This run uses the IHP SG13G2 PDK with a modified .lib file. The gates' delay, capacitance and power values were changed, so the results differ from those of the original IHP SG13G2. The other PDK files (.lef, .gds, wire RC) are unchanged.

### config.mk
export PLATFORM = ihp-sg13g2
export DESIGN_NAME = pi_2ch_seq
export DESIGN_NICKNAME = d
export VERILOG_FILES = /design/src/rtl/pi_2ch_seq.sv
export SDC_FILE = /design/constraint.sdc
export NUM_CORES = 1
export LEC_CHECK = 0
export ABC_AREA = 1
export ABC_CLOCK_PERIOD_IN_PS = 4170
export BUFFER_PORTS_ARGS = -buffer_cell sg13g2_buf_2
export CAP_MARGIN = 25
export CORE_UTILIZATION = 50
export CTS_BUF_LIST = sg13g2_buf_2
export DETAILED_ROUTE_END_ITERATION = 8
export LIB_FILES = /design/modified/sg13g2_stdcell_typ_1p20V_25C.lib
export PLACE_DENSITY = 0.65
export SKIP_LAST_GASP = 1
export SLEW_MARGIN = 30
export SYNTH_ARGS = -nofsm -noshare
export SYNTH_HDL_FRONTEND = slang
export SYNTH_SLANG_ARGS = --single-unit
### constraint.sdc
create_clock -name CLOCK -period 4.17 [get_ports CLOCK]
set_input_delay 0 -clock CLOCK [delete_from_list [all_inputs] [get_ports CLOCK]]
set_output_delay 0 -clock CLOCK [all_outputs]
set_load 0.01 [all_outputs]
### src/rtl/pi_2ch_seq.sv
// Two-axis PI regulator sharing one signed multiplier, sequenced X then Y per SAMPLE.
// Define PI_INT_SAT_EN to saturate integrator updates; otherwise integrators wrap modulo 2^32.
module pi_2ch_seq #(
  parameter int DATA_W = 16,
  parameter int COEF_W = 16
) (
  input  logic                             CLOCK,
  input  logic                             RESET_N,
  input  logic                             SAMPLE,
  input  logic signed [DATA_W-1:0]         ERR_X,
  input  logic signed [DATA_W-1:0]         ERR_Y,
  input  logic signed [COEF_W-1:0]         KP,
  input  logic signed [COEF_W-1:0]         KI,
  input  logic                             CLR_INT,
  output logic signed [DATA_W+COEF_W-1:0]  DATA_OUT,
  output logic                             AXIS_SEL,
  output logic                             ENABLE,
  output logic                             BUSY,
  output logic                             OVERRUN
);

  localparam int ACC_W = DATA_W + COEF_W;
  localparam logic signed [ACC_W-1:0] ACC_MAX = {1'b0, {(ACC_W-1){1'b1}}};
  localparam logic signed [ACC_W-1:0] ACC_MIN = {1'b1, {(ACC_W-1){1'b0}}};

  typedef enum logic [3:0] {
    IDLE, MULP_X, MULI_X, ACC_X, OUT_X, MULP_Y, MULI_Y, ACC_Y, OUT_Y
  } state_t;

  function automatic logic signed [ACC_W-1:0] sat_add(
    input logic signed [ACC_W-1:0] a,
    input logic signed [ACC_W-1:0] b
  );
    logic signed [ACC_W:0] sum;
    sum = {a[ACC_W-1], a} + {b[ACC_W-1], b};
    if (sum[ACC_W] != sum[ACC_W-1])
      return sum[ACC_W] ? ACC_MIN : ACC_MAX;
    return sum[ACC_W-1:0];
  endfunction

  function automatic logic signed [ACC_W-1:0] int_add(
    input logic signed [ACC_W-1:0] a,
    input logic signed [ACC_W-1:0] b
  );
`ifdef PI_INT_SAT_EN
    return sat_add(a, b);
`else
    return a + b;
`endif
  endfunction

  state_t state_q, state_d;

  logic signed [DATA_W-1:0] err_x_p0, err_y_p0;
  logic signed [COEF_W-1:0] kp_p0, ki_p0;
  logic signed [ACC_W-1:0]  p_p1, q_p1;
  logic signed [ACC_W-1:0]  i_x, i_y;
  logic signed [ACC_W-1:0]  data_out_q;
  logic                     axis_sel_q;
  logic                     overrun_q;

  logic                     axis_y, is_mulp, acc_en, capture_en, busy_c, enable_c;
  logic signed [ACC_W-1:0]  coef_ext, err_ext, prod;
  logic signed [ACC_W-1:0]  i_cur, i_sum, i_new, s_new;

  // State register
  always_ff @(posedge CLOCK or negedge RESET_N) begin
    if (!RESET_N) state_q <= IDLE;
    else          state_q <= state_d;
  end

  // Next-state logic
  always_comb begin
    state_d = state_q;
    case (state_q)
      IDLE:    state_d = SAMPLE ? MULP_X : IDLE;
      MULP_X:  state_d = MULI_X;
      MULI_X:  state_d = ACC_X;
      ACC_X:   state_d = OUT_X;
      OUT_X:   state_d = MULP_Y;
      MULP_Y:  state_d = MULI_Y;
      MULI_Y:  state_d = ACC_Y;
      ACC_Y:   state_d = OUT_Y;
      OUT_Y:   state_d = IDLE;
      default: state_d = IDLE;
    endcase
  end

  // State-decoded controls
  always_comb begin
    busy_c     = (state_q != IDLE);
    enable_c   = (state_q == OUT_X) || (state_q == OUT_Y);
    axis_y     = (state_q == MULP_Y) || (state_q == MULI_Y) || (state_q == ACC_Y)
              || (state_q == OUT_Y);
    is_mulp    = (state_q == MULP_X) || (state_q == MULP_Y);
    acc_en     = (state_q == ACC_X) || (state_q == ACC_Y);
    capture_en = (state_q == IDLE) && SAMPLE;
  end

  // Shared multiplier: KP in MULP states, KI in MULI states
  assign coef_ext = {{DATA_W{(is_mulp ? kp_p0[COEF_W-1] : ki_p0[COEF_W-1])}},
                     (is_mulp ? kp_p0 : ki_p0)};
  assign err_ext  = axis_y ? {{COEF_W{err_y_p0[DATA_W-1]}}, err_y_p0}
                           : {{COEF_W{err_x_p0[DATA_W-1]}}, err_x_p0};
  assign prod     = coef_ext * err_ext;

  // Clear overrides the accumulate so the sum reduces to P alone
  assign i_cur = axis_y ? i_y : i_x;
  assign i_sum = int_add(i_cur, q_p1);
  assign i_new = CLR_INT ? '0 : i_sum;
  assign s_new = sat_add(p_p1, i_new);

  // p0: operand capture; p1: products; integrators and output register
  always_ff @(posedge CLOCK or negedge RESET_N) begin
    if (!RESET_N) begin
      err_x_p0   <= '0;
      err_y_p0   <= '0;
      kp_p0      <= '0;
      ki_p0      <= '0;
      p_p1       <= '0;
      q_p1       <= '0;
      i_x        <= '0;
      i_y        <= '0;
      data_out_q <= '0;
      axis_sel_q <= 1'b0;
      overrun_q  <= 1'b0;
    end else begin
      if (capture_en) begin
        err_x_p0 <= ERR_X;
        err_y_p0 <= ERR_Y;
        kp_p0    <= KP;
        ki_p0    <= KI;
      end
      if (is_mulp) p_p1 <= prod;
      if ((state_q == MULI_X) || (state_q == MULI_Y)) q_p1 <= prod;
      if (CLR_INT) begin
        i_x <= '0;
        i_y <= '0;
      end else if (acc_en) begin
        if (axis_y) i_y <= i_sum;
        else        i_x <= i_sum;
      end
      if (acc_en) begin
        data_out_q <= s_new;
        axis_sel_q <= axis_y;
      end
      overrun_q <= SAMPLE && busy_c;
    end
  end

  assign DATA_OUT = data_out_q;
  assign AXIS_SEL = axis_sel_q;
  assign ENABLE   = enable_c;
  assign BUSY     = busy_c;
  assign OVERRUN  = overrun_q;

endmodule

### ihp-sg13g2_excerpts/config.mk
# From ihp-sg13g2/config.mk (excerpt)
# A value set with ?= is a default, which the design's own settings replace.
export DONT_USE_CELLS += \
sg13g2_lgcp_1 \
sg13g2_sighold \
sg13g2_slgcp_1 \
sg13g2_dfrbp_2
export IO_PLACER_V ?= Metal2
export IO_PLACER_H ?= Metal3
export MIN_ROUTING_LAYER    ?= Metal2
export MAX_ROUTING_LAYER    ?= Metal5
### ihp-sg13g2_excerpts/tech.lef
# From ihp-sg13g2/lef/sg13g2_tech.lef (excerpt)
LAYER Metal1
  TYPE ROUTING ;
  DIRECTION HORIZONTAL ;
  PITCH 0.42 ;
  WIDTH 0.16 ;
END Metal1
LAYER Metal2
  TYPE ROUTING ;
  DIRECTION VERTICAL ;
  PITCH 0.48 ;
  WIDTH 0.20 ;
END Metal2
LAYER Metal3
  TYPE ROUTING ;
  DIRECTION HORIZONTAL ;
  PITCH 0.42 ;
  WIDTH 0.20 ;
END Metal3
LAYER Metal4
  TYPE ROUTING ;
  DIRECTION VERTICAL ;
  PITCH 0.48 ;
  WIDTH 0.20 ;
END Metal4
LAYER Metal5
  TYPE ROUTING ;
  DIRECTION HORIZONTAL ;
  PITCH 0.42 ;
  WIDTH 0.20 ;
END Metal5
# From ihp-sg13g2/lef/sg13g2_stdcell.lef (excerpt)
SITE CoreSite
  CLASS CORE ;
  SIZE 0.48 BY 3.78 ;
END CoreSite
### ihp-sg13g2_excerpts/setRC.tcl
# From ihp-sg13g2/setRC.tcl (excerpt)
# kohm/um and pF/um, for estimates until the routed wires are extracted.
set_layer_rc -layer Metal2 -resistance 2.53519E-03 -capacitance 1.69121E-04
set_layer_rc -layer Metal3 -resistance 1.54329E-03 -capacitance 1.82832E-04
set_layer_rc -layer Metal4 -resistance 6.31424E-04 -capacitance 1.66454E-04
set_layer_rc -layer Metal5 -resistance 6.84051E-04 -capacitance 8.57431E-05
set_wire_rc -signal -resistance 2.07259E-03 -capacitance 1.73072E-04
set_wire_rc -clock -resistance 2.48603E-03 -capacitance 1.44812E-04
### ihp-sg13g2_excerpts/modified/cells.lib
/* modified .lib: these are not the original PDK's values */
/* Excerpt of the modified library that the flow read. It holds, for a selection of cell families,
   the type with the most total area after synthesis of run 1. Some cells of the worst setup path
   after layout of run 1 are included. Delay tables are given for some arcs of that path, cut to the
   rows and columns near its slews and loads. Of an arc's conditions, only those that set its delay
   on the path are kept. The other tables are samples, cut to their first index points. Everything
   else is left out. */
/* /design/modified/sg13g2_stdcell_typ_1p20V_25C.lib (modified) */
library (sg13g2_stdcell_typ_1p20V_25C) {
  delay_model : table_lookup;
  capacitive_load_unit (1,pf);
  leakage_power_unit : "1pW";
  time_unit : "1ns";
  voltage_unit : "1V";
  nom_voltage : 1.2;
  power_lut_template (POWER_7x7ds1) {
    variable_1 : input_transition_time;
    variable_2 : total_output_net_capacitance;
  }
  lu_table_template (TIMING_DELAY_7x7ds1) {
    variable_1 : input_net_transition;
    variable_2 : total_output_net_capacitance;
  }
  power_lut_template (passive_POWER_7x1ds1) {
    variable_1 : input_transition_time;
  }
  cell (sg13g2_a21oi_1) {
    area : 9.072;
    cell_leakage_power : 132.793;
    pin (Y) {
      direction : "output";
      function : "!((A1*A2)+B1)";
      max_capacitance : 0.3;
      timing () {
        related_pin : "B1";
        timing_sense : negative_unate;
        timing_type : combinational;
        when : "(A1 * !A2)";
        cell_fall (TIMING_DELAY_7x7ds1) {
          index_1 ("0.0186, 0.0966");
          index_2 ("0.001, 0.0234, 0.039");
          values ( \
            "0.0189219, 0.0632001, 0.092718", \
            "0.0374412, 0.102445, 0.13454" \
          );
        }
      }
    }
    pin (A1) {
      direction : "input";
      capacitance : 0.00382768;
    }
    pin (A2) {
      direction : "input";
      capacitance : 0.00387285;
    }
    pin (B1) {
      direction : "input";
      capacitance : 0.00365543;
    }
  }
  cell (sg13g2_and2_1) {
    area : 9.072;
    cell_leakage_power : 165.132;
    pin (X) {
      direction : "output";
      function : "(A*B)";
      max_capacitance : 0.3;
      timing () {
        related_pin : "A";
        timing_sense : positive_unate;
        timing_type : combinational;
        cell_rise (TIMING_DELAY_7x7ds1) {
          index_1 ("0.0186, 0.0966");
          index_2 ("0.001, 0.0234, 0.039");
          values ( \
            "0.0696124, 0.141836, 0.187724", \
            "0.103412, 0.176657, 0.222466" \
          );
        }
      }
    }
    pin (A) {
      direction : "input";
      capacitance : 0.0032799;
    }
    pin (B) {
      direction : "input";
      capacitance : 0.00327159;
    }
  }
  cell (sg13g2_buf_1) {
    area : 7.2576;
    cell_leakage_power : 100.388;
    pin (X) {
      direction : "output";
      function : "A";
      max_capacitance : 0.3;
    }
    pin (A) {
      direction : "input";
      capacitance : 0.00219549;
    }
  }
  cell (sg13g2_buf_8) {
    area : 23.5872;
    pin (X) {
      direction : "output";
      function : "A";
      max_capacitance : 2.4;
      timing () {
        related_pin : "A";
        timing_sense : positive_unate;
        timing_type : combinational;
        cell_fall (TIMING_DELAY_7x7ds1) {
          index_1 ("0.0186, 0.0966, 0.174, 0.3294");
          index_2 ("0.001, 0.1872");
          values ( \
            "0.0498022, 0.101581", \
            "0.0791564, 0.131891", \
            "0.0987002, 0.153145", \
            "0.126932, 0.185238" \
          );
        }
      }
    }
    pin (A) {
      direction : "input";
      capacitance : 0.00830881;
    }
  }
  cell (sg13g2_dfrbpq_1) {
    area : 48.9888;
    cell_leakage_power : 444.149;
    pin (Q) {
      direction : "output";
      function : "IQ";
      max_capacitance : 0.3;
    }
    pin (CLK) {
      direction : "input";
      capacitance : 0.00293586;
      internal_power () {
        rise_power (passive_POWER_7x1ds1) {
          index_1 ("0.0186, 0.0966");
          values ( \
            "0.0125934, 0.012153" \
          );
        }
      }
    }
    pin (D) {
      direction : "input";
      capacitance : 0.0015048;
    }
    pin (RESET_B) {
      direction : "input";
      capacitance : 0.00539186;
    }
    ff (IQ,IQN) {
      clear : "RESET_B'";
      clocked_on : "CLK";
      next_state : "D";
    }
  }
  cell (sg13g2_dfrbpq_2) {
    area : 50.8032;
    pin (Q) {
      direction : "output";
      function : "IQ";
      max_capacitance : 0.6;
      timing () {
        related_pin : "CLK";
        timing_sense : non_unate;
        timing_type : rising_edge;
        cell_fall (TIMING_DELAY_7x7ds1) {
          index_1 ("0.0186, 0.0966");
          index_2 ("0.001, 0.0468");
          values ( \
            "0.141777, 0.194794", \
            "0.173717, 0.226673" \
          );
        }
      }
    }
    pin (CLK) {
      direction : "input";
      capacitance : 0.0029458;
    }
    pin (D) {
      direction : "input";
      capacitance : 0.00150868;
    }
    pin (RESET_B) {
      direction : "input";
      capacitance : 0.00543856;
    }
    ff (IQ,IQN) {
      clear : "RESET_B'";
      clocked_on : "CLK";
      next_state : "D";
    }
  }
  cell (sg13g2_inv_1) {
    area : 5.4432;
    cell_leakage_power : 96.3949;
    pin (Y) {
      direction : "output";
      function : "!(A)";
      max_capacitance : 0.3;
    }
    pin (A) {
      direction : "input";
      capacitance : 0.00309685;
    }
  }
  cell (sg13g2_inv_4) {
    area : 10.8864;
    pin (Y) {
      direction : "output";
      function : "!(A)";
      max_capacitance : 1.2;
      timing () {
        related_pin : "A";
        timing_sense : negative_unate;
        timing_type : combinational;
        cell_fall (TIMING_DELAY_7x7ds1) {
          index_1 ("0.0966, 0.174");
          index_2 ("0.001, 0.0936, 0.156");
          values ( \
            "0.0332595, 0.122384, 0.161789", \
            "0.0415313, 0.157692, 0.204222" \
          );
        }
      }
    }
    pin (A) {
      direction : "input";
      capacitance : 0.0121188;
    }
  }
  cell (sg13g2_mux2_1) {
    area : 18.144;
    cell_leakage_power : 194.608;
    pin (X) {
      direction : "output";
      function : "(!S*A0)+(S*A1)";
      max_capacitance : 0.3;
      timing () {
        related_pin : "A0";
        timing_sense : positive_unate;
        timing_type : combinational;
        cell_rise (TIMING_DELAY_7x7ds1) {
          index_1 ("0.0186, 0.0966, 0.174");
          index_2 ("0.001, 0.0234");
          values ( \
            "0.0723191, 0.136964", \
            "0.104828, 0.169777", \
            "0.12695, 0.192716" \
          );
        }
      }
    }
    pin (A0) {
      direction : "input";
      capacitance : 0.00300299;
    }
    pin (A1) {
      direction : "input";
      capacitance : 0.00311538;
    }
    pin (S) {
      direction : "input";
      capacitance : 0.00545433;
    }
  }
  cell (sg13g2_nand2_1) {
    area : 7.2576;
    cell_leakage_power : 125.118;
    pin (Y) {
      direction : "output";
      function : "!(A*B)";
      max_capacitance : 0.3;
    }
    pin (A) {
      direction : "input";
      capacitance : 0.00271277;
    }
    pin (B) {
      direction : "input";
      capacitance : 0.00279943;
    }
  }
  cell (sg13g2_nand2_2) {
    area : 10.8864;
    pin (Y) {
      direction : "output";
      function : "!(A*B)";
      max_capacitance : 0.6;
      timing () {
        related_pin : "B";
        timing_sense : negative_unate;
        timing_type : combinational;
        cell_fall (TIMING_DELAY_7x7ds1) {
          index_1 ("0.0186, 0.0966");
          index_2 ("0.001, 0.0468");
          values ( \
            "0.0368938, 0.146504", \
            "0.063091, 0.187168" \
          );
        }
      }
    }
    pin (A) {
      direction : "input";
      capacitance : 0.00525612;
    }
    pin (B) {
      direction : "input";
      capacitance : 0.00537034;
    }
  }
  cell (sg13g2_nor2_1) {
    area : 7.2576;
    cell_leakage_power : 103.654;
    pin (Y) {
      direction : "output";
      function : "!(A+B)";
      max_capacitance : 0.3;
      internal_power () {
        related_pin : "B";
        rise_power (POWER_7x7ds1) {
          index_1 ("0.0186, 0.0966");
          index_2 ("0.001, 0.0234");
          values ( \
            "0.00221144, 0.00262507", \
            "0.00212886, 0.0023743" \
          );
        }
      }
    }
    pin (A) {
      direction : "input";
      capacitance : 0.00431777;
    }
    pin (B) {
      direction : "input";
      capacitance : 0.00414507;
    }
  }
  cell (sg13g2_nor2b_1) {
    area : 9.072;
    pin (Y) {
      direction : "output";
      function : "!(A+!B_N)";
      max_capacitance : 0.3;
      timing () {
        related_pin : "A";
        timing_sense : negative_unate;
        timing_type : combinational;
        cell_rise (TIMING_DELAY_7x7ds1) {
          index_1 ("0.0186, 0.0966");
          index_2 ("0.001, 0.0234");
          values ( \
            "0.0314366, 0.149598", \
            "0.0518461, 0.18099" \
          );
        }
      }
    }
    pin (A) {
      direction : "input";
      capacitance : 0.00415134;
    }
    pin (B_N) {
      direction : "input";
      capacitance : 0.00321762;
    }
  }
  cell (sg13g2_o21ai_1) {
    area : 9.072;
    cell_leakage_power : 165.898;
    pin (Y) {
      direction : "output";
      function : "!((A1+A2)*B1)";
      max_capacitance : 0.3;
      timing () {
        related_pin : "A1";
        timing_sense : negative_unate;
        timing_type : combinational;
        cell_rise (TIMING_DELAY_7x7ds1) {
          index_1 ("0.0186, 0.0966");
          index_2 ("0.001, 0.0234, 0.039");
          values ( \
            "0.0668415, 0.223627, 0.330984", \
            "0.0953483, 0.256032, 0.363672" \
          );
        }
      }
    }
    pin (A1) {
      direction : "input";
      capacitance : 0.00357384;
    }
    pin (A2) {
      direction : "input";
      capacitance : 0.00354104;
    }
    pin (B1) {
      direction : "input";
      capacitance : 0.00340221;
    }
  }
  cell (sg13g2_xnor2_1) {
    area : 14.5152;
    cell_leakage_power : 284.36;
    pin (Y) {
      direction : "output";
      function : "!(A^B)";
      max_capacitance : 0.3;
      timing () {
        related_pin : "A";
        timing_sense : non_unate;
        timing_type : combinational;
        cell_rise (TIMING_DELAY_7x7ds1) {
          index_1 ("0.0186, 0.0966");
          index_2 ("0.001, 0.0234");
          values ( \
            "0.0359014, 0.123034", \
            "0.0540789, 0.144265" \
          );
        }
      }
      internal_power () {
        related_pin : "B";
        rise_power (POWER_7x7ds1) {
          index_1 ("0.0186, 0.0966");
          index_2 ("0.001, 0.0234, 0.039");
          values ( \
            "0.00628418, 0.00625806, 0.00611549", \
            "0.0060178, 0.00614234, 0.00611208" \
          );
        }
      }
    }
    pin (A) {
      direction : "input";
      capacitance : 0.00640884;
    }
    pin (B) {
      direction : "input";
      capacitance : 0.00580067;
    }
  }
}
Results with the modified .lib:
Use of the excerpt's cells after synthesis of run 1:

Cells by type
* dfrbpq_1: count 230, area of all instances 11267.4 µm²
* nor2_1: count 821, area of all instances 5958.5 µm²
* xnor2_1: count 355, area of all instances 5152.9 µm²
* a21oi_1: count 403, area of all instances 3656.0 µm²
* nand2_1: count 218, area of all instances 1582.2 µm²
* nor2b_1: count 147, area of all instances 1333.6 µm²
* inv_1: count 204, area of all instances 1110.4 µm²
* nand2_2: count 101, area of all instances 1099.5 µm²
* mux2_1: count 60, area of all instances 1088.6 µm²
* buf_1: count 94, area of all instances 682.2 µm²
* buf_8: count 27, area of all instances 636.9 µm²
* o21ai_1: count 47, area of all instances 426.4 µm²
* and2_1: count 6, area of all instances 54.4 µm²
* inv_4: count 2, area of all instances 21.8 µm²
* other types (18): count 568, area of all instances 7554.7 µm²
* all cells: count 3283, area of all instances 41625.5 µm²

Cell delays on the worst setup path of the routed design of run 1:

Loads are pin plus wire capacitance. Wire resistance can move a delay away from a plain table lookup.

* path type: register to register
* launch clock arrival: 0.3999 ns

Arc by arc
* dfrbpq_2: arc CLK -> Q, edges rise -> fall, wire delay to the input 0.0000 ns, input transition 0.0376 ns, load 0.0288 pF, cell delay 0.1815 ns, output arrival 0.5814 ns
* nor2_2: arc B -> Y, edges fall -> rise, wire delay to the input 0.0004 ns, input transition 0.0481 ns, load 0.0293 pF, cell delay 0.1151 ns, output arrival 0.6969 ns
* inv_4: arc A -> Y, edges rise -> fall, wire delay to the input 0.0002 ns, input transition 0.1208 ns, load 0.0120 pF, cell delay 0.0474 ns, output arrival 0.7444 ns
* nand2_2: arc B -> Y, edges fall -> rise, wire delay to the input 0.0002 ns, input transition 0.0321 ns, load 0.0173 pF, cell delay 0.0586 ns, output arrival 0.8032 ns
* nand2_2: arc B -> Y, edges rise -> fall, wire delay to the input 0.0002 ns, input transition 0.0534 ns, load 0.0318 pF, cell delay 0.1262 ns, output arrival 0.9296 ns
* buf_8: arc A -> X, edges fall -> fall, wire delay to the input 0.0005 ns, input transition 0.1169 ns, load 0.0334 pF, cell delay 0.0933 ns, output arrival 1.0234 ns
* buf_2: arc A -> X, edges fall -> fall, wire delay to the input 0.0006 ns, input transition 0.0242 ns, load 0.0324 pF, cell delay 0.0834 ns, output arrival 1.1074 ns
* nor2b_1: arc A -> Y, edges fall -> rise, wire delay to the input 0.0004 ns, input transition 0.0485 ns, load 0.0041 pF, cell delay 0.0561 ns, output arrival 1.1639 ns
* a21oi_1: arc B1 -> Y, edges rise -> fall, wire delay to the input 0.0000 ns, input transition 0.0501 ns, load 0.0119 pF, cell delay 0.0520 ns, output arrival 1.2159 ns
* nand2_1: arc A -> Y, edges fall -> rise, wire delay to the input 0.0002 ns, input transition 0.0752 ns, load 0.0036 pF, cell delay 0.0519 ns, output arrival 1.2680 ns
* inv_1: arc A -> Y, edges rise -> fall, wire delay to the input 0.0000 ns, input transition 0.0393 ns, load 0.0103 pF, cell delay 0.0517 ns, output arrival 1.3197 ns
* nor2_1: arc B -> Y, edges fall -> rise, wire delay to the input 0.0001 ns, input transition 0.0423 ns, load 0.0122 pF, cell delay 0.0982 ns, output arrival 1.4181 ns
* [... 27 more ...]
* nand2_2: arc A -> Y, edges rise -> fall, wire delay to the input 0.0002 ns, input transition 0.0962 ns, load 0.0081 pF, cell delay 0.0740 ns, output arrival 3.5587 ns
* a21oi_2: arc A2 -> Y, edges fall -> rise, wire delay to the input 0.0000 ns, input transition 0.0533 ns, load 0.0128 pF, cell delay 0.0838 ns, output arrival 3.6426 ns
* nand2_2: arc A -> Y, edges rise -> fall, wire delay to the input 0.0001 ns, input transition 0.0690 ns, load 0.0082 pF, cell delay 0.0652 ns, output arrival 3.7078 ns
* a21oi_2: arc A2 -> Y, edges fall -> rise, wire delay to the input 0.0000 ns, input transition 0.0485 ns, load 0.0122 pF, cell delay 0.0808 ns, output arrival 3.7887 ns
* nand2_2: arc B -> Y, edges rise -> fall, wire delay to the input 0.0001 ns, input transition 0.0684 ns, load 0.0172 pF, cell delay 0.0956 ns, output arrival 3.8844 ns
* nand2_2: arc A -> Y, edges fall -> rise, wire delay to the input 0.0002 ns, input transition 0.0715 ns, load 0.0101 pF, cell delay 0.0543 ns, output arrival 3.9390 ns
* nand2_2: arc A -> Y, edges rise -> fall, wire delay to the input 0.0002 ns, input transition 0.0453 ns, load 0.0063 pF, cell delay 0.0522 ns, output arrival 3.9913 ns
* nand2_2: arc B -> Y, edges fall -> rise, wire delay to the input 0.0000 ns, input transition 0.0388 ns, load 0.0096 pF, cell delay 0.0485 ns, output arrival 4.0399 ns
* buf_8: arc A -> X, edges rise -> rise, wire delay to the input 0.0001 ns, input transition 0.0390 ns, load 0.0945 pF, cell delay 0.0789 ns, output arrival 4.1189 ns
* buf_16: arc A -> X, edges rise -> rise, wire delay to the input 0.0046 ns, input transition 0.0475 ns, load 0.0508 pF, cell delay 0.0630 ns, output arrival 4.1865 ns
* nand2_2: arc A -> Y, edges rise -> fall, wire delay to the input 0.0002 ns, input transition 0.0215 ns, load 0.0064 pF, cell delay 0.0445 ns, output arrival 4.2312 ns
* a21oi_1: arc A1 -> Y, edges fall -> rise, wire delay to the input 0.0001 ns, input transition 0.0444 ns, load 0.0033 pF, cell delay 0.0589 ns, output arrival 4.2902 ns

* arrival: 4.2902 ns
* required time: 4.4527 ns
* slack: 0.1625 ns

Results with the modified .lib:
==> run summary, run 1 <==
====================================================================================================
Mapped Area                                                                             41,630 sq um
Portion of synthesized cell area occupied by the leading cell type                            0.2707
Number of vias in the routed layout                                                           22,430
Fmax                                                                                       249.5 MHz
Fraction of the cycle the final worst path needs                                              0.9610
Horiz. Die Dim                                                                              323.5 um
Drt via density                                                                                5.779
Worst flop-to-flop path startpoint                                                        state_q[0]
Routed length per placed instance                                                           22.28 um
Total clock buffers created by CTS                                                                74
Overflow left after global routing                                                                 0
Post-DP HPWL                                                                                66.07 mm
Total area of sequential cells                                                          11,270 sq um
TritonCTS clock tree                                                                           built
DIE AREA                                                                                104,700 sq um
Final wirelength                                                                            86.46 mm
Max Buffers Root-to-Sink                                                                           3
Reg2reg setup slack                                                                          0.16 ns
Clock sink total                                                                                 230
Failing checks                                                                          fanout limit
Type of the tightest min-delay check                                                          in2reg
Syn Nets                                                                                       3,351
Area taken by multi-input logic gates                                                   27,850 sq um
Startpoint type of the worst setup path                                                     register
Number of antenna violations at the first check in global routing                                  1
Min Clock Period, post-route                                                                4.007 ns
Share of post-route cells with drive strength above 1                                         0.1585
Number of global-route vias before repair                                                     21,700
Post-synth top cells                                                                    sg13g2_nor2_1, sg13g2_a21oi_1, sg13g2_xnor2_1
Deepest level of the CTS H-tree                                                                    4
Setup TNS Final                                                                                 0 ns
Die outline height                                                                          323.5 um
Area share of and/or/nand/nor cells after synthesis                                           0.2658
Area growth, synth to finish                                                                  14.87%
Final Hold Violating Endpoints                                                                     0
Number of cell instances on the worst register-to-register path                                   50
Global routing usage on Metal3                                                                0.1678
Clock Tree Root                                                                         sg13g2_buf_2
Count of yosys warnings during synthesis                                                           1
Pins over their fanout limit                                                                       1
Top flip-flop cell by instance count after synthesis                                    sg13g2_dfrbpq_1
Worst relative slew slack                                                                     0.7850
Worst endpoint data arrival time                                                             4.29 ns
Stage delay of the slowest cell on the critical path                                         0.18 ns
Reg-to-Reg End                                                                           DATA_OUT[0]
Final antenna diode count                                                                          0
Worst hold path depth                                                                              5
Global routing's busiest layer                                                                Metal2
Setup repair after global routing missed its margin                                              yes
Worst Hold Endpoint                                                                           i_x[5]
Cell count after placement                                                                     3,495
Hold Startpoint                                                                              CLR_INT
Cell count after synthesis                                                                     3,283
I/O pin cnt                                                                                      104
Fill cells                                                                                     4,566
Worst-path cell with the longest stage delay                                            sg13g2_dfrbpq_2
Synth Area per Inst                                                                      12.68 sq um
Worst EP required                                                                            4.45 ns
Core area                                                                               81,650 sq um
Metal4 GRT Util                                                                             0.001910
Final count of pins violating max slew                                                             0
Worst setup EP type                                                                         register
Number of search-and-repair iterations in the first detailed-routing pass                          5
Source-to-sink clock delay at the later pin of the worst-skew pair                           0.41 ns
Fraction of the yosys area taken by sequential cells                                          0.2707
Final hold slack                                                                           0.1287 ns
Final Net Count                                                                                3,928
XOR/XNOR share of the synthesized area                                                        0.2218
Multiplexer share of the synthesized area                                                    0.02615
Cell type with the highest occurrence count on the critical path                        sg13g2_nand2_2
Number of core rows                                                                               75
Slew at the pin closest to its max-slew limit                                              0.5391 ns
Register bit count reported by yosys                                                             230
Count leader, synth                                                                     sg13g2_nor2_1
Global-route wire length before repair                                                      129.5 mm
Weighted congestion at the end of routability-driven global placement                         0.5003
Initial Utilization                                                                           0.5098
Count of nets left with antenna violations after detail routing                                    0
Finished Core Util                                                                            0.5857
Global router's overall resource usage                                                        0.1008
Synthesized-area fraction occupied by ao, oa, aoi and oai cells                               0.1417
Routing usage on Metal2                                                                       0.2399
Critical path fanouts, max                                                                         8
Post-layout instance count excluding filler cells                                              3,881
Residual DRC count                                                                                 0
Yosys cell types                                                                                  32
Clock-pin slew reported for the worst setup and hold paths after clock tree synthesis        0.04 ns
Max capacitance violation total                                                                    0
Dominant combinational cell family by area after synthesis                              simple AND/OR/NAND/NOR gates
Category of the most critical setup path                                                     reg2reg
Max Clock Skew                                                                            0.03174 ns
Maximum number of pins on one net before global-route repair                                      17
Finish-stage setup viols                                                                           0
Largest cells by area after synthesis                                                   sg13g2_dfrbpq_1, sg13g2_nor2_1, sg13g2_xnor2_1, sg13g2_xor2_1, sg13g2_a21oi_1
Tap cell instance count                                                                            0
Cell type with the highest aggregate area in the netlist                                sg13g2_dfrbpq_1
IO Port Bufs                                                                                     103
Run status                                                                              finished with violations
First DRT Iteration DRCs                                                                       1,171
====================================================================================================
[timing repair]
action / CTS / global route
endpoints found under the setup margin: 37 / 55
gates cloned: 0 / 0
endpoints found under the hold margin: 83 / 55
hold buffers: 77 / 55
setup buffers: 10 / 149
pin swaps: 7 / 101
gates resized for setup: 15 / 200
[worst max-delay path by stage]
stage / endpoint / cells after the start / from
floorplan: DATA_OUT[2] / 47 / state_q[0]
detailed placement: DATA_OUT[3] / 48 / state_q[2]
global route: p_p1[30] / 50 / state_q[0]
global placement: DATA_OUT[4] / 48 / state_q[3]
CTS: DATA_OUT[0] / 50 / state_q[2]
finish: DATA_OUT[0] / 50 / state_q[0]
[cells by family (layout without fill, tap and decap cells)]
kind of cell           Yosys count  count (layout)
flip-flops                     230             230
AO/OA/AOI/OAI                  591             591
buffers and inverters          367             965
AND/OR/NAND/NOR               1399            1399
multiplexers                    60              60
XOR/XNOR                       636             636
[through the flow]
stage	area, sq um	setup slack (ns)
2_1_floorplan	41630	0.4020
3_3_place_gp	42720	0.03203
3_5_place_dp	42720	-0.1419
4_1_cts	44930	-0.01093
5_1_grt	47820	-0.1966
6_report	47820	0.1625
[worst max-delay path: cells and delay by family (launching register included)]
| kind | cells | cell delay, ns |
|---|---|---|
| buffers and inverters | 7 | 0.49 |
| AOI/OAI and AO/OA | 14 | 1.11 |
| xor gates and xnor gates | 1 | 0.10 |
| and+or+nand+nor | 28 | 2.01 |
| DFF | 1 | 0.18 |
[layer usage]
layer | vias to the layer above | wire length [um] | part of all wire
Metal1 | 11710 | - | -
Metal2 | 10100 | 44720 | 0.52
Metal3 | 609 | 37280 | 0.43
Metal4 | 6 | 4437 | 0.051
Metal5 | - | 32 | 0.00037
[state kept, by name, summed over array words and instances (netlist names), 4 cells and up]
register / count
DATA_OUT: 32
i_x: 32
i_y: 32
p_p1: 32
q_p1: 32
err_x_p0: 16
err_y_p0: 16
ki_p0: 16
kp_p0: 16
state_q: 4
[cells in the final DEF (no fill, tap or decap), types with 5 or more instances in the layout]
master / instances
sg13g2_xor2_1: 281
sg13g2_nand2b_1: 56
sg13g2_nor2b_2: 14
sg13g2_xnor2_1: 355
sg13g2_nor2b_1: 138
sg13g2_inv_2: 19
sg13g2_buf_1: 352
sg13g2_a21oi_1: 372
sg13g2_a21oi_2: 103
sg13g2_nand2_1: 160
sg13g2_a21o_1: 9
sg13g2_dfrbpq_1: 226
sg13g2_nand2_2: 159
sg13g2_dlygate4sd3_1: 132
sg13g2_and2_1: 6
sg13g2_nor3_1: 9
sg13g2_nor2_2: 49
sg13g2_nor3_2: 5
sg13g2_buf_2: 226
sg13g2_o21ai_1: 47
sg13g2_mux2_1: 60
sg13g2_buf_8: 13
sg13g2_nor2_1: 787
sg13g2_inv_1: 204
sg13g2_inv_4: 7
sg13g2_nand3_1: 11
sg13g2_a22oi_1: 59
sg13g2_buf_4: 7
[final cells by class]
class	instances	share of cell area
Timing Repair Buffer	653	0.1383
Sequential cell	230	0.2358
Clock inverter	16	0.002049
Inverter	215	0.02603
Clock buffer	81	0.01537
Multi-Input combinational cell	2686	0.5824
Power of run 1 is left out: the tool's default activity adds up to more than one toggle a clock period on the data nets, which glitch-free logic cannot reach.
==> run 2: changes to the inputs <==
- ABC_CLOCK_PERIOD_IN_PS: 4170 -> 4300
- SKIP_CTS_REPAIR_TIMING: unset -> 1
- clock period: 4.17 -> 4.3 ns (I/O delays scaled with it)
Results with the modified .lib:
==> run 2 against run 1 <==
The flow finishes with violations (fanout limit, setup timing); critical path depth shrank 3; sequential share of layout area grew 1.2 points; worst setup slack lost 0.33 ns; via count shrank 4.5%; global-route usage shrank 0.30 points; count of clock-buffer cells in the layout is the same; first-iteration DRC count grew 3.0%; register-to-register slack lost 0.33 ns; utilization shrank 2.9 points; die area is the same; cell area shrank 4.9%; cell count shrank 4.8%.
==> run summary, run 2 (synthesis gave the netlist of run 1 again) <==
====================================================================================================
Run status                                                                              finished with violations
Failing checks                                                                          fanout limit, setup timing
Share of post-route cells with drive strength above 1                                         0.1115   -0.04699
Final count of pins violating max slew                                                             0   unchanged
Gate family responsible for the most delay along the worst path                         simple AND/OR/NAND/NOR gates
Pins over their fanout limit                                                                       1   unchanged
Fmax                                                                                       223.7 MHz   -10%
Area growth, synth to finish                                                                  9.271%
Place WS                                                                                  -0.1764 ns   -0.03450 ns
Clock Tree Root                                                                         sg13g2_buf_2
Residual DRC count                                                                                 0   unchanged
Worst relative slew slack                                                                     0.8256   +0.04056
Max Clock Skew                                                                            0.03129 ns   -0.0004539 ns
Worst path bufs/invs                                                                              10   +3
Tap cell instance count                                                                            0   unchanged
Final antenna diode count                                                                          0   unchanged
Clock sink total                                                                                 230   unchanged
Maximum number of pins on one net before global-route repair                                      17   unchanged
Worst endpoint data arrival time                                                             4.76 ns   +0.47 ns
Max capacitance violation total                                                                    0   unchanged
Minimum setup slack in the final design                                                   -0.1698 ns   -0.3323 ns
Final hold slack                                                                           0.1195 ns   -0.009189 ns
Most frequent standard cell in the layout excluding fill and tap cells                  sg13g2_nor2_1
Worst-path cell with the longest stage delay                                            sg13g2_o21ai_1
Number of antenna violations at the first check in global routing                                  0   -1
Number of core rows                                                                               75   unchanged
Most frequent cells in the layout                                                       sg13g2_nor2_1, sg13g2_a21oi_1, sg13g2_xnor2_1, sg13g2_xor2_1, sg13g2_dfrbpq_1
Stage delay of the slowest cell on the critical path                                         0.23 ns   +0.05 ns
Deepest level of the CTS H-tree                                                                    4   unchanged
Drt via density                                                                                5.793   +0.24%
Routed length per placed instance                                                           22.41 um   +0.57%
Fill cells                                                                                     4,699   +2.9%
Horiz. Die Dim                                                                              323.5 um   unchanged
Total area of sequential cells                                                          11,270 sq um   about the same
DIE AREA                                                                                104,700 sq um   unchanged
Category of the most critical setup path                                                     reg2reg
Core area                                                                               81,650 sq um   unchanged
Weighted congestion at the end of routability-driven global placement                         0.5046   +0.86%
Post-DP HPWL                                                                                65.83 mm   -0.37%
Die outline height                                                                          323.5 um   unchanged
Final Net Count                                                                                3,738   -4.8%
Cell type with the highest occurrence count on the critical path                        sg13g2_nand2_2
Final Hold Violating Endpoints                                                                     0   unchanged
Area taken by multi-input logic gates                                                   27,280 sq um   -2.0%
First DRT Iteration DRCs                                                                       1,206   +3.0%
Type of the tightest min-delay check                                                        in2async
Number of vias in the routed layout                                                           21,410   -4.5%
Max Buffers Root-to-Sink                                                                           3   unchanged
Number of search-and-repair iterations in the first detailed-routing pass                          5   unchanged
Critical path fanouts, max                                                                         8   unchanged
Count of nets left with antenna violations after detail routing                                    0   unchanged
Worst EP required                                                                            4.59 ns   +0.14 ns
Min Clock Period, post-route                                                                4.470 ns   +0.4623 ns
Fraction of the cycle the final worst path needs                                               1.039   +0.07846
Setup repair after global routing missed its margin                                              yes
Number of global-route vias before repair                                                     20,580   -5.1%
Initial Utilization                                                                           0.5098   unchanged
Slew at the pin closest to its max-slew limit                                              0.4374 ns   -0.1017 ns
Total clock buffers created by CTS                                                                75   +1.4%
TritonCTS clock tree                                                                           built
Finish-stage setup viols                                                                          35   +35
Global-route wire length before repair                                                      125.0 mm   -3.5%
Global router's overall resource usage                                                       0.09777   -0.003047
Worst setup EP type                                                                         register
IO Port Bufs                                                                                     103   unchanged
Clock-pin slew reported for the worst setup and hold paths after clock tree synthesis        0.04 ns   about the same
I/O pin cnt                                                                                      104   unchanged
Overflow left after global routing                                                                 0   unchanged
Startpoint type of the worst setup path                                                     register
Source-to-sink clock delay at the later pin of the worst-skew pair                           0.41 ns   about the same
Final wirelength                                                                            82.81 mm   -4.2%
====================================================================================================
[run 2: cell types whose count changed in the layout (fill, tap and decap cells not counted), sizes merged]
cell  change
inv       +6
buf     -191
[run 2: worst reg2reg max path, delay by kind of cell (launching register included)]
| kind | cells | stage delay (ns) |
|---|---|---|
| DFF | 1 | 0.21 |
| buffers and inverters | 10 | 0.92 |
| AOI/OAI and AO/OA | 15 | 1.38 |
| and+or+nand+nor | 22 | 1.85 |
[run 2: area by class of cell]
cell class / count / share of cell area
repair buffers: 462 / 0.1069
multi-input cells: 2686 / 0.5998
clock buffers: 81 / 0.01615
inverters: 215 / 0.02661
flip-flops and latches: 230 / 0.2477
clock inverters: 22 / 0.002712
[run 2: final timing paths]
path                                  from            to  slack [ns]  cells past startpoint
worst max register to register  state_q[2]  DATA_OUT[16]       -0.17                     47
min in group CLOCK                 CLR_INT        i_x[2]        0.14                      5
worst max-delay path            state_q[2]  DATA_OUT[16]       -0.17                     47
worst min register to register    q_p1[27]      q_p1[27]        0.27                      2
max in group asynchronous          RESET_N      q_p1[17]        3.12                      7
worst min-delay path               RESET_N     ki_p0[13]        0.12                      2
[run 2: stage by stage]
stage / std cells / setup TNS [ns] / util / area [sq um]
5_1_grt: 3696 / -23.73 / 0.5571 / 45490
3_5_place_dp: 3455 / -3.923 / 0.5195 / 42420
4_1_cts: 3558 / -4.815 / 0.5300 / 43270
3_3_place_gp: 3455 / -0.5804 / 0.5195 / 42420
2_1_floorplan: 3283 / 0 / - / 41630
6_report: 3696 / -3.302 / 0.5571 / 45490
[run 2: per-layer routing]
metal / vias up / GRT usage / wire [um]
Metal5: - / 0 / 11
Metal4: 4 / 0.0003657 / 3157
Metal3: 527 / 0.1669 / 36830
Metal2: 9542 / 0.2289 / 42810
Metal1: 11340 / - / -
Power of run 2 is left out for the same reason.
==> run 3: changes to the inputs <==
- GPL_ROUTABILITY_DRIVEN: unset -> 0
- SKIP_CTS_REPAIR_TIMING: 1 -> unset
Results with the modified .lib:
==> run 3 against run 2 <==
The run still ends with fanout limit, setup timing unresolved; via count is 5.2% higher; register-to-register slack hardly changed; routed wire length is 7.2% higher; utilization is 2.6 points higher.
==> run summary, run 3 (synthesis gave the netlist of run 1 again) <==
====================================================================================================
Fill cells                                                                                     4,556   -3.0%
Global-route wire length before repair                                                      128.8 mm   +3.0%
Area taken by multi-input logic gates                                                   27,740 sq um   +1.7%
Setup repair after global routing missed its margin                                              yes
Run status                                                                              finished with violations
Die outline height                                                                          323.5 um   unchanged
Routed length per placed instance                                                           22.78 um   +1.7%
Residual DRC count                                                                                 0   unchanged
Metal2 routed wirelength after detailed routing                                             45.83 mm   +7.1%
Initial Utilization                                                                           0.5098   unchanged
Max capacitance violation total                                                                    0   unchanged
Slew at the pin closest to its max-slew limit                                              0.4976 ns   +0.06024 ns
Finish-stage setup viols                                                                          10   -71%
Maximum number of pins on one net before global-route repair                                      17   unchanged
Clock-pin slew reported for the worst setup and hold paths after clock tree synthesis        0.05 ns   about the same
Deepest level of the CTS H-tree                                                                    4   unchanged
Number of core rows                                                                               75   unchanged
Share of post-route cells with drive strength above 1                                         0.1499   +0.03846
Max Clock Skew                                                                            0.04165 ns   +0.01037 ns
Core area                                                                               81,650 sq um   unchanged
Final Net Count                                                                                3,937   +5.3%
Worst-path cell with the longest stage delay                                            sg13g2_nand3_1
Worst setup EP type                                                                         register
Final antenna diode count                                                                          0   unchanged
Area growth, synth to finish                                                                  14.41%
Critical path fanouts, max                                                                         8   unchanged
Detail Route Metal4 WL                                                                      4.403 mm   +39%
Count of nets left with antenna violations after detail routing                                    0   unchanged
Post-route standard cell area excluding fillers                                         47,620 sq um   +4.7%
Drt via density                                                                                5.782   -0.18%
Worst endpoint data arrival time                                                             4.76 ns   about the same
Total area of sequential cells                                                          11,270 sq um   about the same
Gate family responsible for the most delay along the worst path                         buffers and inverters
Category of the most critical setup path                                                     reg2reg
Worst path bufs/invs                                                                              56   +46
Overflow left after global routing                                                                 0   unchanged
Final Hold Violating Endpoints                                                                     0   unchanged
Source-to-sink clock delay at the later pin of the worst-skew pair                           0.41 ns   about the same
Minimum setup slack in the final design                                                   -0.1771 ns   -0.007312 ns
First DRT Iteration DRCs                                                                       1,195   -0.91%
Final wirelength                                                                            88.73 mm   +7.2%
Most frequent cells in the layout                                                       sg13g2_nor2_1, sg13g2_a21oi_1, sg13g2_buf_1, sg13g2_xnor2_1, sg13g2_xor2_1
Worst relative slew slack                                                                     0.8015   -0.02402
Number of antenna violations at the first check in global routing                                  0   unchanged
Min Clock Period, post-route                                                                4.477 ns   +0.007312 ns
Most frequent standard cell in the layout excluding fill and tap cells                  sg13g2_nor2_1
Pins over their fanout limit                                                                       1   unchanged
Post-DP HPWL                                                                                65.83 mm   unchanged
Type of the tightest min-delay check                                                          in2reg
Number of vias in the routed layout                                                           22,520   +5.2%
Global router's overall resource usage                                                        0.1010   +0.003238
Max Buffers Root-to-Sink                                                                           3   unchanged
Final count of pins violating max slew                                                             0   unchanged
Tap cell instance count                                                                            0   unchanged
Horiz. Die Dim                                                                              323.5 um   unchanged
Number of global-route vias before repair                                                     20,960   +1.8%
TritonCTS clock tree                                                                           built
Worst EP required                                                                            4.59 ns   about the same
I/O pin cnt                                                                                      104   unchanged
Cell type with the highest occurrence count on the critical path                        sg13g2_buf_1
DIE AREA                                                                                104,700 sq um   unchanged
IO Port Bufs                                                                                     103   unchanged
Clock sink total                                                                                 230   unchanged
Number of search-and-repair iterations in the first detailed-routing pass                          5   unchanged
Startpoint type of the worst setup path                                                     register
Clock Tree Root                                                                         sg13g2_buf_2
Fmax                                                                                       223.4 MHz   -0.16%
Placement Cell Area                                                                     42,420 sq um   unchanged
Failing checks                                                                          fanout limit, setup timing
Fraction of the cycle the final worst path needs                                               1.041   +0.001700
Detail Route Metal3 WL                                                                      38.47 mm   +4.4%
Stage delay of the slowest cell on the critical path                                         0.42 ns   +0.19 ns
Total clock buffers created by CTS                                                                75   unchanged
====================================================================================================
## run 3: path summary, 6_finish.rpt
| check | slack, ns | to | start | depth (start not counted) |
|---|---|---|---|---|
| setup / recovery | -0.18 | ki_p0[6] | state_q[1] | 59 |
| hold / removal | 0.11 | ki_p0[11] | KI[11] | 3 |
| setup reg to reg | -0.18 | ki_p0[6] | state_q[1] | 59 |
| hold reg to reg | 0.27 | q_p1[27] | q_p1[27] | 2 |
| max in group asynchronous | 3.08 | q_p1[17] | RESET_N | 7 |
| min in group asynchronous | 0.13 | ki_p0[13] | RESET_N | 2 |
## run 3: final cells by class
cell class              count  area share
multi-input cells        2686      0.5825
flip-flops and latches    230      0.2367
repair buffers            661      0.1368
inverters                 215     0.02591
clock buffers              81     0.01543
clock inverters            22    0.002591
## run 3: what timing repair did
item | in CTS | in global routing
gates resized for setup | 9 | 164
pin swaps | 9 | 96
hold buffers | 75 | 55
setup buffers | 13 | 195
endpoints found under the hold margin | 106 | 55
setup endpoints to repair | 39 | 50
## run 3: through the flow
step | hold slack, ns | util | TNS, ns | instances | worst slack (ns)
global placement | 0.1531 | 0.5195 | -0.5804 | 3455 | -0.05718
floorplan | 0.08246 | - | 0 | 3283 | 0.5320
finish | 0.1119 | 0.5833 | -1.306 | 3895 | -0.1771
global route | 0.007998 | 0.5833 | -13.64 | 3895 | -0.4124
detailed placement | 0.1597 | 0.5195 | -3.923 | 3455 | -0.1764
CTS | 0.00003048 | 0.5468 | -0.002914 | 3646 | -0.002914
## run 3: per-layer routing
metal	track usage	share of wire
Metal5	0	0.00030
Metal2	0.2417	0.52
Metal3	0.1682	0.43
Metal4	0.0003657	0.050
## run 3: worst register-to-register path, delay by kind of cell (launching register included)
family	cells	stage delay [ns]
buf+inv	56	3.55
simple gates	2	0.48
flops	1	0.17
mux	1	0.17
Power of run 3 is left out for the same reason.
